===== src/rtl/dmem_arbiter.sv =====
// dmem_arbiter: shares the single-port 16-bit data RAM between the CPU MEM
// stage and the host/loader port. Issues one access at a time, stretches it
// by WAIT_CYCLES RAM wait states, round-robins on ties and stalls the CPU
// while its access is pending.
module dmem_arbiter #(
  parameter int unsigned WAIT_CYCLES = 0
) (
  input  logic        clk,
  input  logic        rst_n,
  input  logic        cpu_req_i,
  input  logic        cpu_we_i,
  input  logic [15:0] cpu_addr_i,
  input  logic [15:0] cpu_wdata_i,
  output logic [15:0] cpu_rdata_o,
  output logic        cpu_ack_o,
  output logic        cpu_stall_c_o,
  input  logic        host_req_i,
  input  logic        host_we_i,
  input  logic [15:0] host_addr_i,
  input  logic [15:0] host_wdata_i,
  output logic [15:0] host_rdata_o,
  output logic        host_ack_o,
  output logic [15:0] mem_addr_o,
  output logic        mem_we_o,
  output logic [15:0] mem_wdata_o,
  input  logic [15:0] mem_rdata_i,
  output logic        grant_cpu_o
);

  localparam int unsigned AW = 16;
  localparam int unsigned DW = 16;
  localparam int unsigned CW = 3;

  typedef enum logic {
    IDLE = 1'b0,
    BUSY = 1'b1
  } state_e;

  // owner/last encoding: 1 = CPU, 0 = HOST
  state_e          state_q, state_d;
  logic [CW-1:0]   cnt_q, cnt_d;
  logic            owner_q, owner_d;
  logic            last_q, last_d;
  logic [AW-1:0]   addr_q, addr_d;
  logic [DW-1:0]   wdata_q, wdata_d;
  logic            we_q, we_d;
  logic            mem_we_q, mem_we_d;
  logic            grant_cpu_q, grant_cpu_d;
  logic            cpu_ack_q, cpu_ack_d;
  logic            host_ack_q, host_ack_d;
  logic [DW-1:0]   cpu_rdata_q, cpu_rdata_d;
  logic [DW-1:0]   host_rdata_q, host_rdata_d;
  logic            cpu_elig, host_elig, pick_cpu;

  // State and datapath registers; reset abandons any access in flight.
  always_ff @(posedge clk or negedge rst_n) begin
    if (!rst_n) begin
      state_q      <= IDLE;
      cnt_q        <= '0;
      owner_q      <= 1'b0;
      last_q       <= 1'b0;
      addr_q       <= '0;
      wdata_q      <= '0;
      we_q         <= 1'b0;
      mem_we_q     <= 1'b0;
      grant_cpu_q  <= 1'b0;
      cpu_ack_q    <= 1'b0;
      host_ack_q   <= 1'b0;
      cpu_rdata_q  <= '0;
      host_rdata_q <= '0;
    end else begin
      state_q      <= state_d;
      cnt_q        <= cnt_d;
      owner_q      <= owner_d;
      last_q       <= last_d;
      addr_q       <= addr_d;
      wdata_q      <= wdata_d;
      we_q         <= we_d;
      mem_we_q     <= mem_we_d;
      grant_cpu_q  <= grant_cpu_d;
      cpu_ack_q    <= cpu_ack_d;
      host_ack_q   <= host_ack_d;
      cpu_rdata_q  <= cpu_rdata_d;
      host_rdata_q <= host_rdata_d;
    end
  end

  // Arbitration, wait-state countdown and completion.
  always_comb begin
    state_d      = state_q;
    cnt_d        = cnt_q;
    owner_d      = owner_q;
    last_d       = last_q;
    addr_d       = addr_q;
    wdata_d      = wdata_q;
    we_d         = we_q;
    mem_we_d     = 1'b0;
    grant_cpu_d  = grant_cpu_q;
    cpu_ack_d    = 1'b0;
    host_ack_d   = 1'b0;
    cpu_rdata_d  = cpu_rdata_q;
    host_rdata_d = host_rdata_q;

    // A port acked this cycle is masked so its held request is not re-granted.
    cpu_elig  = cpu_req_i & ~cpu_ack_q;
    host_elig = host_req_i & ~host_ack_q;
    pick_cpu  = cpu_elig & (~host_elig | ~last_q);

    case (state_q)
      IDLE: begin
        if (cpu_elig || host_elig) begin
          state_d     = BUSY;
          owner_d     = pick_cpu;
          last_d      = pick_cpu;
          cnt_d       = CW'(WAIT_CYCLES);
          grant_cpu_d = pick_cpu;
          if (pick_cpu) begin
            addr_d   = cpu_addr_i;
            wdata_d  = cpu_wdata_i;
            we_d     = cpu_we_i;
            mem_we_d = cpu_we_i;
          end else begin
            addr_d   = host_addr_i;
            wdata_d  = host_wdata_i;
            we_d     = host_we_i;
            mem_we_d = host_we_i;
          end
        end
      end
      BUSY: begin
        if (cnt_q != '0) begin
          cnt_d = cnt_q - CW'(1);
        end else begin
          if (!we_q) begin
            if (owner_q) cpu_rdata_d  = mem_rdata_i;
            else         host_rdata_d = mem_rdata_i;
          end
          cpu_ack_d   = owner_q;
          host_ack_d  = ~owner_q;
          grant_cpu_d = 1'b0;
          state_d     = IDLE;
        end
      end
      default: state_d = IDLE;
    endcase
  end

  assign mem_addr_o    = addr_q;
  assign mem_wdata_o   = wdata_q;
  assign mem_we_o      = mem_we_q;
  assign grant_cpu_o   = grant_cpu_q;
  assign cpu_ack_o     = cpu_ack_q;
  assign host_ack_o    = host_ack_q;
  assign cpu_rdata_o   = cpu_rdata_q;
  assign host_rdata_o  = host_rdata_q;
  assign cpu_stall_c_o = cpu_req_i & ~cpu_ack_q;

endmodule


===== config.mk =====
export PLATFORM = asap7
export DESIGN_NAME = dmem_arbiter
export DESIGN_NICKNAME = d
export VERILOG_FILES = /design/src/rtl/dmem_arbiter.sv
export SDC_FILE = /design/constraint.sdc
export NUM_CORES = 1
export LEC_CHECK = 0
export BUFFER_PORTS_ARGS = -buffer_cell BUFx2_ASAP7_75t_R
export CORE_ASPECT_RATIO = 0.8
export CORE_MARGIN = 3
export CORE_UTILIZATION = 50
export CORNER = TC
export CTS_CLUSTER_SIZE = 14
export DETAILED_ROUTE_END_ITERATION = 8
export PLACE_DENSITY = 0.81
export SKIP_CTS_REPAIR_TIMING = 1
export SYNTH_ARGS = -nofsm -noshare
export SYNTH_HDL_FRONTEND = slang
export SYNTH_SLANG_ARGS = --single-unit
export TNS_END_PERCENT = 20

===== constraint.sdc =====
# times in ps, capacitances in fF
create_clock -name clk -period 680 [get_ports clk]
set_clock_uncertainty 10 [all_clocks]
set_input_delay 102 -clock clk [delete_from_list [all_inputs] [get_ports clk]]
set_output_delay 102 -clock clk [all_outputs]
set_load 5 [all_outputs]

======== After elaboration in Yosys (flattened, before gate mapping) ========
Index checks and enable logic that the tools add are counted.
operators by class
  multiplexer cells ....................... 18
  bitwise operators ....................... 11
  $add $sub $neg .......................... 1
  reduce and logical (&&, ||, !) cells .... 7
  equality and inequality tests ........... 3
operator list
  cell                                                                      count
  16-bit two-way mux                                                        2
  1-bit two-way mux                                                         11
  4-bit AND reduction                                                       2
  1-bit NOT                                                                 7
  3-bit two-way mux                                                         2
  3-bit case mux with 2 select lines                                        1
  2-bit AND reduction                                                       3
  2-bit inequality test (second input constant)                             2
  1-bit case mux with 2 select lines                                        2
  1-bit AND                                                                 3
  3-bit nonzero test                                                        1
  3-bit by 1-bit subtractor with 3-bit output (second input constant)       1
  2-bit by 1-bit inequality test with 1-bit output (second input constant)  1
  1-bit logical OR                                                          1
  1-bit OR                                                                  1
word-level totals
  output and inout bits ................... 69
  word-level logic and storage cells ...... 52
  input bits .............................. 86
  register bits ........................... 74

======== Depth between registers and ports, before layout ========
Gate-level depths: netlist of the first run.
  word-level depth ........................ 8
  depth in mapped cells ................... 6
  mapped depth without buffers ............ 4

======== Least setup slack after synthesis of the first run ========
Ideal clock, no wire load.
  kind .................................... input to register
  from .................................... input cpu_req_i
  to ...................................... register addr_q[0], in the netlist mem_addr_o[0]
  cell stages on the path ................. 6
  data arrival time ....................... 235.9 ps
  required time ........................... 651.1 ps
  path buffers ............................ 2
  setup time .............................. 18.9 ps
  path slack .............................. 415.2 ps
  path through ............................ AND2x4 > OAI21x1 > BUFx3 > BUFx3 > AO21x1 > OA22x2
on the way
  cells in the longest elaborated chain, start to end .. 3
  elaborated cells between the ends (all ways) .. 5
  classes of those cells .................. mux (1); bitwise (2); reduce/logical (2)
RTL lines
  element                                                           line      RTL
  start: declaration                                                10        input logic cpu_req_i,
  1-bit AND (*)                                                     105       cpu_elig = cpu_req_i & ~cpu_ack_q;
  1-bit AND / 1-bit logical OR (equally long branches)              107, 111
  16-bit two-way mux / 2-bit AND reduction (equally long branches)  n/a
  end signal: assignment                                            76        addr_q <= addr_d;
  end: declaration                                                  44        logic [AW-1:0] addr_q, addr_d;
Mark *: on every way between the ends. The rest lies on a longest branch, timed or not.
A chain may end at the register's enable or synchronous reset.

======== Final worst setup path of the first run ========
  from .................................... register state_q
  to ...................................... register wdata_q[6], in the netlist mem_wdata_o[6]
on the way
  cells in the longest elaborated chain, start to end .. 2
RTL lines
  element                               line  RTL
  start: declaration                    40    state_e state_q, state_d;
  start signal: assignment              72    state_q <= state_d;
  1-bit NOT (no source line)            n/a
  2-bit AND reduction (no source line)  n/a
  end signal: assignment                77    wdata_q <= wdata_d;
  end: declaration                      45    logic [DW-1:0] wdata_q, wdata_d;
No other way between the ends.

==> flow_summary.toml, run 1 <==
[drt]
wl_m4_um = 174
drc = 0
ant_nets = 0
post_drt_wl_per_cell_um = 2.31
drt_iter0_drc = 98
wl_m2_um = 426
drt-total-wl_um = 1500
vias = 4024
drtPass1Iterations = 4
wl_m3_um = 651
post_drt_via_cell_ratio = 6.19

[die]
io_pins = 155
core_area_sq_um = 102
dieArea_sq_um = 267
initial_core_util_pct = 51.9
die_y_um = 15.2
rows = 33
fp.dieW_um = 17.5

[yosys]
netlist_area_sq_um = 53.2
ys_seq_area_share_pct = 52.7
synthCells = 359
synth_compound_area_share_pct = 22.8
synth_adder_area_share_pct = 0
synthXorXnorAreaFrac_pct = 0
syn_avg_cell_area_sq_um = 0.148
synth_comb_area_leader = "compound AO/OA/AOI/OAI gates"
yosys_warnings = 1
synth_cell_types = 24
synthSimpleGateAreaFrac_pct = 13.5
ys_ff_latch = 74

[placed_design]
io_buffer_count = 154
gp_congestion = 0.545
dp.cells = 634
placed_cell_area_sq_um = 67.3
dp_hpwl_um = 1210

[clock_tree]
clk_pin_slew_worst_paths_ps = 23
cts_buffer_depth = 2
h-tree-depth = 3
clk_latency_ps = 62
ctsRootBufferMaster = "BUFx4"
cts_buffers = 9
cts_tree = "done"
clock_sinks = 74

[grt]
track_usage_pct = 6.75
grt_pass1_wl_um = 2200
grt-ovfl-total = 0
grt_pass1_vias = 3851
grt_start_max_net_pins = 53

[setup_path]
reg2reg_from = "state_q"
reg2regPathDepth = 3
r2r_slack_ps = 367
worstReg2RegEnd = "mem_wdata_o[6]"
crit_required_ps = 715
cpMaxStageDelayCell = "INVx1"
path_buf_inv = 1
worst_ep_arrival_time_ps = 348
crit_fanout = 33
startpoint_type = "register"
max_stage_delay_ps = 110
crit_chain = "OAI21x1 -> INVx1 -> OA22x2"
worstSetupEndpointType = "register"
path_class = "register to register"
cp_top_family = "buffers and inverters"

[finish]
register_area_sq_um = 28.1
final_cell_area_sq_um = 69.3
nets = 665
layout-drive-gt1-share_pct = 47.9
area_growth_pct = 30.2
multiInputGateArea_sq_um = 19.3
stdcell_count = 650
fin_util_pct = 67.6
n_antenna_cell = 0
fill_cells = 557

[worst_hold_path]
holdCritPathClass = "input pin to asynchronous set/reset pin"

[sta]
tightest_slew_ps = 238
setup_viol = 0
rsz0062_at_grt = "no"
tns_ps = 0
final-hold-violation-count = 0
slew_headroom_pct = 25.8
slew_violations = 0
finalCritPeriodShare_pct = 46.1
fmax_ghz = 3.19
finalCriticalPeriod_ps = 313

[power]
power.density_nw_per_um2 = 11400
max-vdd-ir-drop_mv = 2.26
leakage_nw = 44.8

[run_status]
outcome = "completed"

[job]
drv_cap = 0
## layout by cell type, fill, tap and decap left out
cell	Yosys	routed
AND2x2	35	35
AND2x4	1	1
AND3x1	1	1
AO21x1	35	35
AO22x1	1	1
AO32x1	1	1
AOI21x1	2	2
BUFx10	0	2
BUFx2	9	156
BUFx3	7	4
BUFx4	0	9
BUFx8	0	3
DFFASRHQNx1	74	74
INVx1	73	73
NAND2x1	34	34
NAND2x2	1	1
NOR2x1	3	3
OA211x2	2	2
OA21x2	34	34
OA22x2	32	32
OAI21x1	2	2
OR2x2	1	1
OR3x1	2	2
OR5x1	2	2
TIEHIx1	1	74
## synthesized netlist by cell type (all sizes together)
library cell	n	share of area, %
OA21	34	6.5
OR5	2	0.44
AO21	35	5.8
OAI21	2	0.44
AND2	36	6.0
AO32	1	0.22
AO22	1	0.25
AND3	1	0.16
OA22	32	8.8
OR3	2	0.33
NOR2	3	0.49
BUF	22	4.9
AOI21	2	0.44
OR2	1	0.16
DFFASRHQN	74	53
NAND2	35	5.9
INV	73	6.0
OA211	2	0.44
TIEHI	1	0.082
## registers in the layout, summed over array words and instances (netlist names), 3 cells and up
signal,flops
mem_addr_o,16
cnt_q,3
host_rdata_o,16
cpu_rdata_o,16
mem_wdata_o,16
## metrics by stage
| step | power [mW] | hold WS [ps] | setup slack [ps] |
|---|---|---|---|
| after CTS | 0.799 | 38.4 | 369 |
| final | 0.791 | 37.5 | 367 |
| after global placement | 0.698 | 60.4 | 326 |
| after detailed placement | 0.704 | 60.5 | 327 |
| after global routing | 0.821 | 37.1 | 353 |
| after floorplan | 0.611 | 58.4 | 415 |
## layout make-up
cell class / count / share of cell area [%]
tap: 66 / 2.78
clock buffer: 16 / 2.88
tie: 74 / 4.67
sequential: 74 / 40.5
timing repair buffer: 158 / 16.7
inverter: 73 / 4.61
multi-input combinational: 189 / 27.9
## cell families (layout without fill, tap and decap cells)
family | after synthesis | in the layout
DFF | 74 | 74
and+or+nand+nor | 80 | 80
other | 1 | 74
AOI/OAI and AO/OA | 109 | 109
buffers and inverters | 95 | 247
## routing by layer
metal	track usage [%]	vias to the layer above	part of all wire, %
M4	3.48	145	12
M1	-	1505	-
M6	0	0	0
M2	11.4	2085	28
M7	0	-	0
M5	6.35	0	17
M3	12.4	289	43
## power breakdown
| part | internal (mW) | switching [mW] | leakage, nW |
|---|---|---|---|
| Clock | 0.0535 | 0.0426 | 2.54 |
| Combinational | 0.187 | 0.249 | 28.7 |
| Sequential | 0.224 | 0.0354 | 13.6 |
## worst max-delay path by stage
stage,depth (start not counted),slack [ps],to,from
finish,3,367,mem_wdata_o[6],state_q
global route,3,353,mem_wdata_o[6],state_q
CTS,3,369,mem_wdata_o[5],state_q
detailed placement,5,327,mem_addr_o[14],cpu_req_i
global placement,5,326,mem_wdata_o[15],host_req_i
floorplan,6,415,mem_addr_o[0],cpu_req_i
Power figures use the tool's default switching activity.
==> inputs of run 2 (changes only) <==
- ABC_AREA: unset -> 1
- PLACE_DENSITY: 0.81 -> 0.78
- clock period: 680 -> 290 ps (I/O delays scaled with it)
==> run 2 against run 1 <==
Compared with the run above: the flow now finishes with violations (hold timing); area after synthesis grew 24%; utilization grew 2.0 points; sequential power up 120%; global-route usage is 0.077 points lower; clock power is 140% higher; clock-buffer cell count fell by 1; via count up 26%; critical path type unchanged; fmax is 13% higher.
==> flow_summary.toml, run 2 <==
[run_status]
outcome = "finished with violations"
violations = "hold timing"

[grt]
grt_pass1_wl_um = 2570
track_usage_pct = 6.67
grt_start_max_net_pins = 75
grt_pass1_vias = 4612
grt-ovfl-total = 0

[finish]
n_antenna_cell = 0
final_common_cell = "BUFx2"
multiInputGateArea_sq_um = 30.6
fill_cells = 682
final_cell_area_sq_um = 89.0
layout-drive-gt1-share_pct = 39.4
register_area_sq_um = 28.1
fin_util_pct = 69.6
mostFrequentLayoutCells = "BUFx2 (238), OAI21x1 (138), DFFASRHQNx1 (74), TIEHIx1 (74), INVx1 (72)"
area_growth_pct = 35.0
nets = 833

[sta]
finalCritPeriodShare_pct = 95.6
tightest_slew_ps = 162
fmax_ghz = 3.61
finalCriticalPeriod_ps = 277
final-hold-violation-count = 3
rsz0062_at_grt = "no"
slew_violations = 0
slew_headroom_pct = 49.5
fin_hold_ws_ps = -1.69
tns_ps = 0
setup_viol = 0

[yosys]
synth_cell_types = 23
synth-main-ff-cell = "DFFASRHQNx1"
ys_ff_latch = 74
ys_top_cells_by_count = "OAI21x1 (138), DFFASRHQNx1 (74), INVx1 (73), NOR2x1 (35), NAND3x1 (32)"
yosysTopAreaCell = "DFFASRHQNx1"
netlist_area_sq_um = 65.9
postSynth.asyncResetShare_pct = 100
yosys-top-cells-area = "DFFASRHQNx1 (43%), OAI21x1 (24%), NAND3x1 (7.8%)"
ys_seq_area_share_pct = 42.6
synth.most_common_cell = "OAI21x1"
syn_avg_cell_area_sq_um = 0.151
synthCells = 437
synth_top_area_share_pct = 42.6
yosys_warnings = 1

[worst_hold_path]
holdCritPathClass = "input pin to asynchronous set/reset pin"

[die]
fp.dieW_um = 18.8
dieArea_sq_um = 306
io_pins = 155
die_y_um = 16.3
rows = 37
initial_core_util_pct = 51.5
core_area_sq_um = 128

[power]
p_sw_share_pct = 50.7
p_sw_mw = 1.11
design_power_total_mw = 2.19
p_seq_share_pct = 25.6
combPwrFrac_pct = 64.0
leakage_nw = 57.7
clkPwrFrac_pct = 10.4
power.density_nw_per_um2 = 24600
max-vdd-ir-drop_mv = 6.62
intPower_mw = 1.08

[drt]
post_drt_wl_per_cell_um = 2.16
drt-total-wl_um = 1780
drt_iter0_drc = 79
drtPass1Iterations = 4
post_drt_via_cell_ratio = 6.14
vias = 5065
drc = 0
ant_nets = 0

[clock_tree]
clk_latency_ps = 64
cts_buffers = 9
ctsRootBufferMaster = "BUFx4"
cts_tree = "done"
clock_sinks = 74
clk_pin_slew_worst_paths_ps = 24
h-tree-depth = 3
cts_buffer_depth = 2

[setup_path]
worst_ep_arrival_time_ps = 314
path_class = "register to register"
crit_fanout = 33
startpoint_type = "register"
worstSetupEndpointType = "register"
crit_required_ps = 327

[placed_design]
io_buffer_count = 154
dp_hpwl_um = 1330
gp_congestion = 0.537
placed_cell_area_sq_um = 80.7

[job]
drv_cap = 0
## run 2: worst paths after layout
kind	startpoint	end	slack, ps	cells past startpoint
worst max-delay path	last_q	mem_wdata_o[5]	13	5
worst min register to register	mem_wdata_o[3]	mem_wdata_o[3]	55	3
worst min-delay path	rst_n	mem_addr_o[8]	-2	3
max in group asynchronous	rst_n	host_rdata_o[5]	212	3
worst max register to register	last_q	mem_wdata_o[5]	13	5
min in group clk	host_addr_i[9]	mem_addr_o[9]	5	4
## run 2: power groups by stage
stage,Clock [mW],Sequential [mW],Combinational (mW)
CTS,0.229,0.560,1.35
global route,0.239,0.567,1.47
detailed placement,0,0.569,1.35
finish,0.227,0.560,1.40
global placement,0,0.567,1.33
floorplan,0,0.555,1.12
## run 2: per-layer routing
| metal | track usage, % | part of all wire [%] | wire length (um) | vias up |
|---|---|---|---|---|
| M5 | 4.50 | 11 | 199 | 2 |
| M4 | 5.07 | 14 | 248 | 116 |
| M2 | 11.6 | 29 | 519 | 2699 |
| M7 | 0 | 0 | 0 | - |
| M3 | 12.0 | 46 | 815 | 323 |
| M1 | - | - | - | 1925 |
| M6 | 0 | 0 | 0 | 0 |
## run 2: critical path: stages, from the launching register on
cell	delay, ps
DFFASRHQNx1	92
OAI21x1	38
BUFx6f	41
NOR2x1	24
OAI21x1	16
BUFx2	20
## run 2: logic make-up (layout without fill, tap and decap cells)
family,after synthesis,after routing,share of synthesized area [%]
buffers and inverters,107,348,11.0
other,1,74,0.0664
AO/OA/AOI/OAI,140,140,24.8
AND/OR/NAND/NOR,115,115,21.6
flip-flops,74,74,42.6
## run 2: layout make-up
cell class	instances	area share, %
multi-input cells	255	34.3
flip-flops and latches	74	31.5
repair buffers	256	21.9
inverters	77	3.93
tie cells	74	3.64
well taps	74	2.43
clock buffers	15	2.20
## run 2: stage by stage
stage	hold WS, ps	instances	setup slack, ps
after floorplan	12.3	510	27.2
after global placement	54.9	725	19.1
after detailed placement	55.6	725	11.8
after CTS	-13.6	740	8.60
after global routing	-1.95	825	4.27
final	-1.69	825	12.6
==> inputs of run 3 (changes only) <==
- CORE_UTILIZATION: 50 -> 53
- PLACE_DENSITY: 0.78 -> 0.82
==> run 3 against run 2 <==
Compared with the run above: the flow now finishes without violations; via count shrank 0.28%; clock power shrank 21%; critical path depth is the same; critical endpoint is now mem_wdata_o[14]; sequential power is essentially flat; clock-buffer cell count shrank 2; largest power group unchanged; routed wire length shrank 2.3%; power shrank 0.73%.
==> flow_summary.toml, run 3 (synthesis results as in run 2) <==
[drt]
drc = 0
drtPass1Iterations = 4
drt_iter0_drc = 104
ant_nets = 0
wl_m3_um = 810
wl_m2_um = 464
drt-total-wl_um = 1740
post_drt_wl_per_cell_um = 2.14
wl_m4_um = 262
post_drt_via_cell_ratio = 6.21
vias = 5051
dr.max_layer_used = "M5"

[sta]
slew_violations = 0
tightest_slew_ps = 182
tns_ps = 0
final-hold-violation-count = 0
fin_hold_ws_ps = 0.517
slew_headroom_pct = 43.2
finalCritPeriodShare_pct = 98.0
finalCriticalPeriod_ps = 284
setup_slack_ps = 5.87
rsz0062_at_grt = "no"
setup_viol = 0
fmax_ghz = 3.52

[placed_design]
gp_congestion = 0.543
place_ws_ps = 13.1
placed_cell_area_sq_um = 80.3
io_buffer_count = 154
dp_hpwl_um = 1340
dp.cells = 720

[finish]
layout-drive-gt1-share_pct = 38.6
final_common_cell = "BUFx2"
nets = 825
fill_cells = 620
final_cell_area_sq_um = 87.6
n_antenna_cell = 0
mostFrequentLayoutCells = "BUFx2 (236), OAI21x1 (138), DFFASRHQNx1 (74), TIEHIx1 (74), INVx1 (72)"
area_growth_pct = 32.9
fin_util_pct = 72.5
multiInputGateArea_sq_um = 30.6
register_area_sq_um = 28.1
stdcell_count = 813

[clock_tree]
cts_buffer_depth = 2
clock_sinks = 74
clk_pin_slew_worst_paths_ps = 21
clk_latency_ps = 62
cts_buffers = 9
h-tree-depth = 3
cts_tree = "done"
ctsRootBufferMaster = "BUFx4"

[grt]
grt_start_max_net_pins = 75
track_usage_pct = 6.81
grt_pass1_wl_um = 2540
grt_pass1_vias = 4619
grt-ovfl-total = 0

[power]
power.density_nw_per_um2 = 24800
design_power_total_mw = 2.17
leakage_nw = 55.5
max-vdd-ir-drop_mv = 6.34

[setup_path]
worst_ep_arrival_time_ps = 319
crit_fanout = 33
max_stage_delay_ps = 86
worstSetupEndpointType = "register"
startpoint_type = "register"
reg2reg_from = "last_q"
path_buf_inv = 2
cpMaxStageDelayCell = "DFFASRHQNx1"
startpoint = "last_q"
cp_top_family = "flip-flops"
path_common_cell = "OAI21x1"
path_class = "register to register"
crit_required_ps = 325
crit_chain = "OAI21x1 -> BUFx6f -> NOR2x1 -> OAI21x1 -> BUFx2"

[die]
initial_core_util_pct = 54.6
core_area_sq_um = 121
dieArea_sq_um = 295
fp.dieW_um = 18.5
rows = 36
die_y_um = 16.0
io_pins = 155

[worst_hold_path]
holdCritPathClass = "input pin to asynchronous set/reset pin"

[job]
drv_cap = 0

[run_status]
outcome = "completed"
-- run 3: cell types whose count changed in the layout (fill, tap and decap cells not counted) --
cell,change
BUFx6f,-3
BUFx10,-3
BUFx3,-2
BUFx2,-2
-- run 3: report_power, final --
group / switching [mW] / internal [mW] / total (mW)
Clock: 0.0936 / 0.0855 / 0.179
Sequential: 0.0525 / 0.507 / 0.560
Combinational: 0.962 / 0.471 / 1.43
-- run 3: layout make-up --
class | count | share of cell area, %
clock buffer | 13 | 1.62
inverter | 77 | 4.00
multi-input combinational | 255 | 34.9
sequential | 74 | 32.0
tap | 72 | 2.40
tie | 74 | 3.70
timing repair buffer | 248 | 21.3
-- run 3: final timing paths --
| kind | to | slack, ps | depth (start not counted) |
|---|---|---|---|
| max reg2reg | mem_wdata_o[14] | 6 | 5 |
| min | mem_addr_o[6] | 0.5 | 3 |
| max in group asynchronous | mem_wdata_o[0] | 205 | 3 |
| min in group clk | host_rdata_o[1] | 2 | 3 |
| max | mem_wdata_o[14] | 6 | 5 |
| min reg2reg | cpu_rdata_o[13] | 56 | 3 |
-- run 3: metal layers --
layer  vias to the layer above  global-route usage [%]
M1                        1907                       -
M7                           -                       0
M3                         369                    12.3
M2                        2666                    11.8
M6                           0                       0
M5                           0                    5.00
M4                         109                    4.76
-- run 3: tightest hold or removal path, cell delays in order --
cell and delay (ps):
BUFx2 13, BUFx2 16, BUFx6f 35
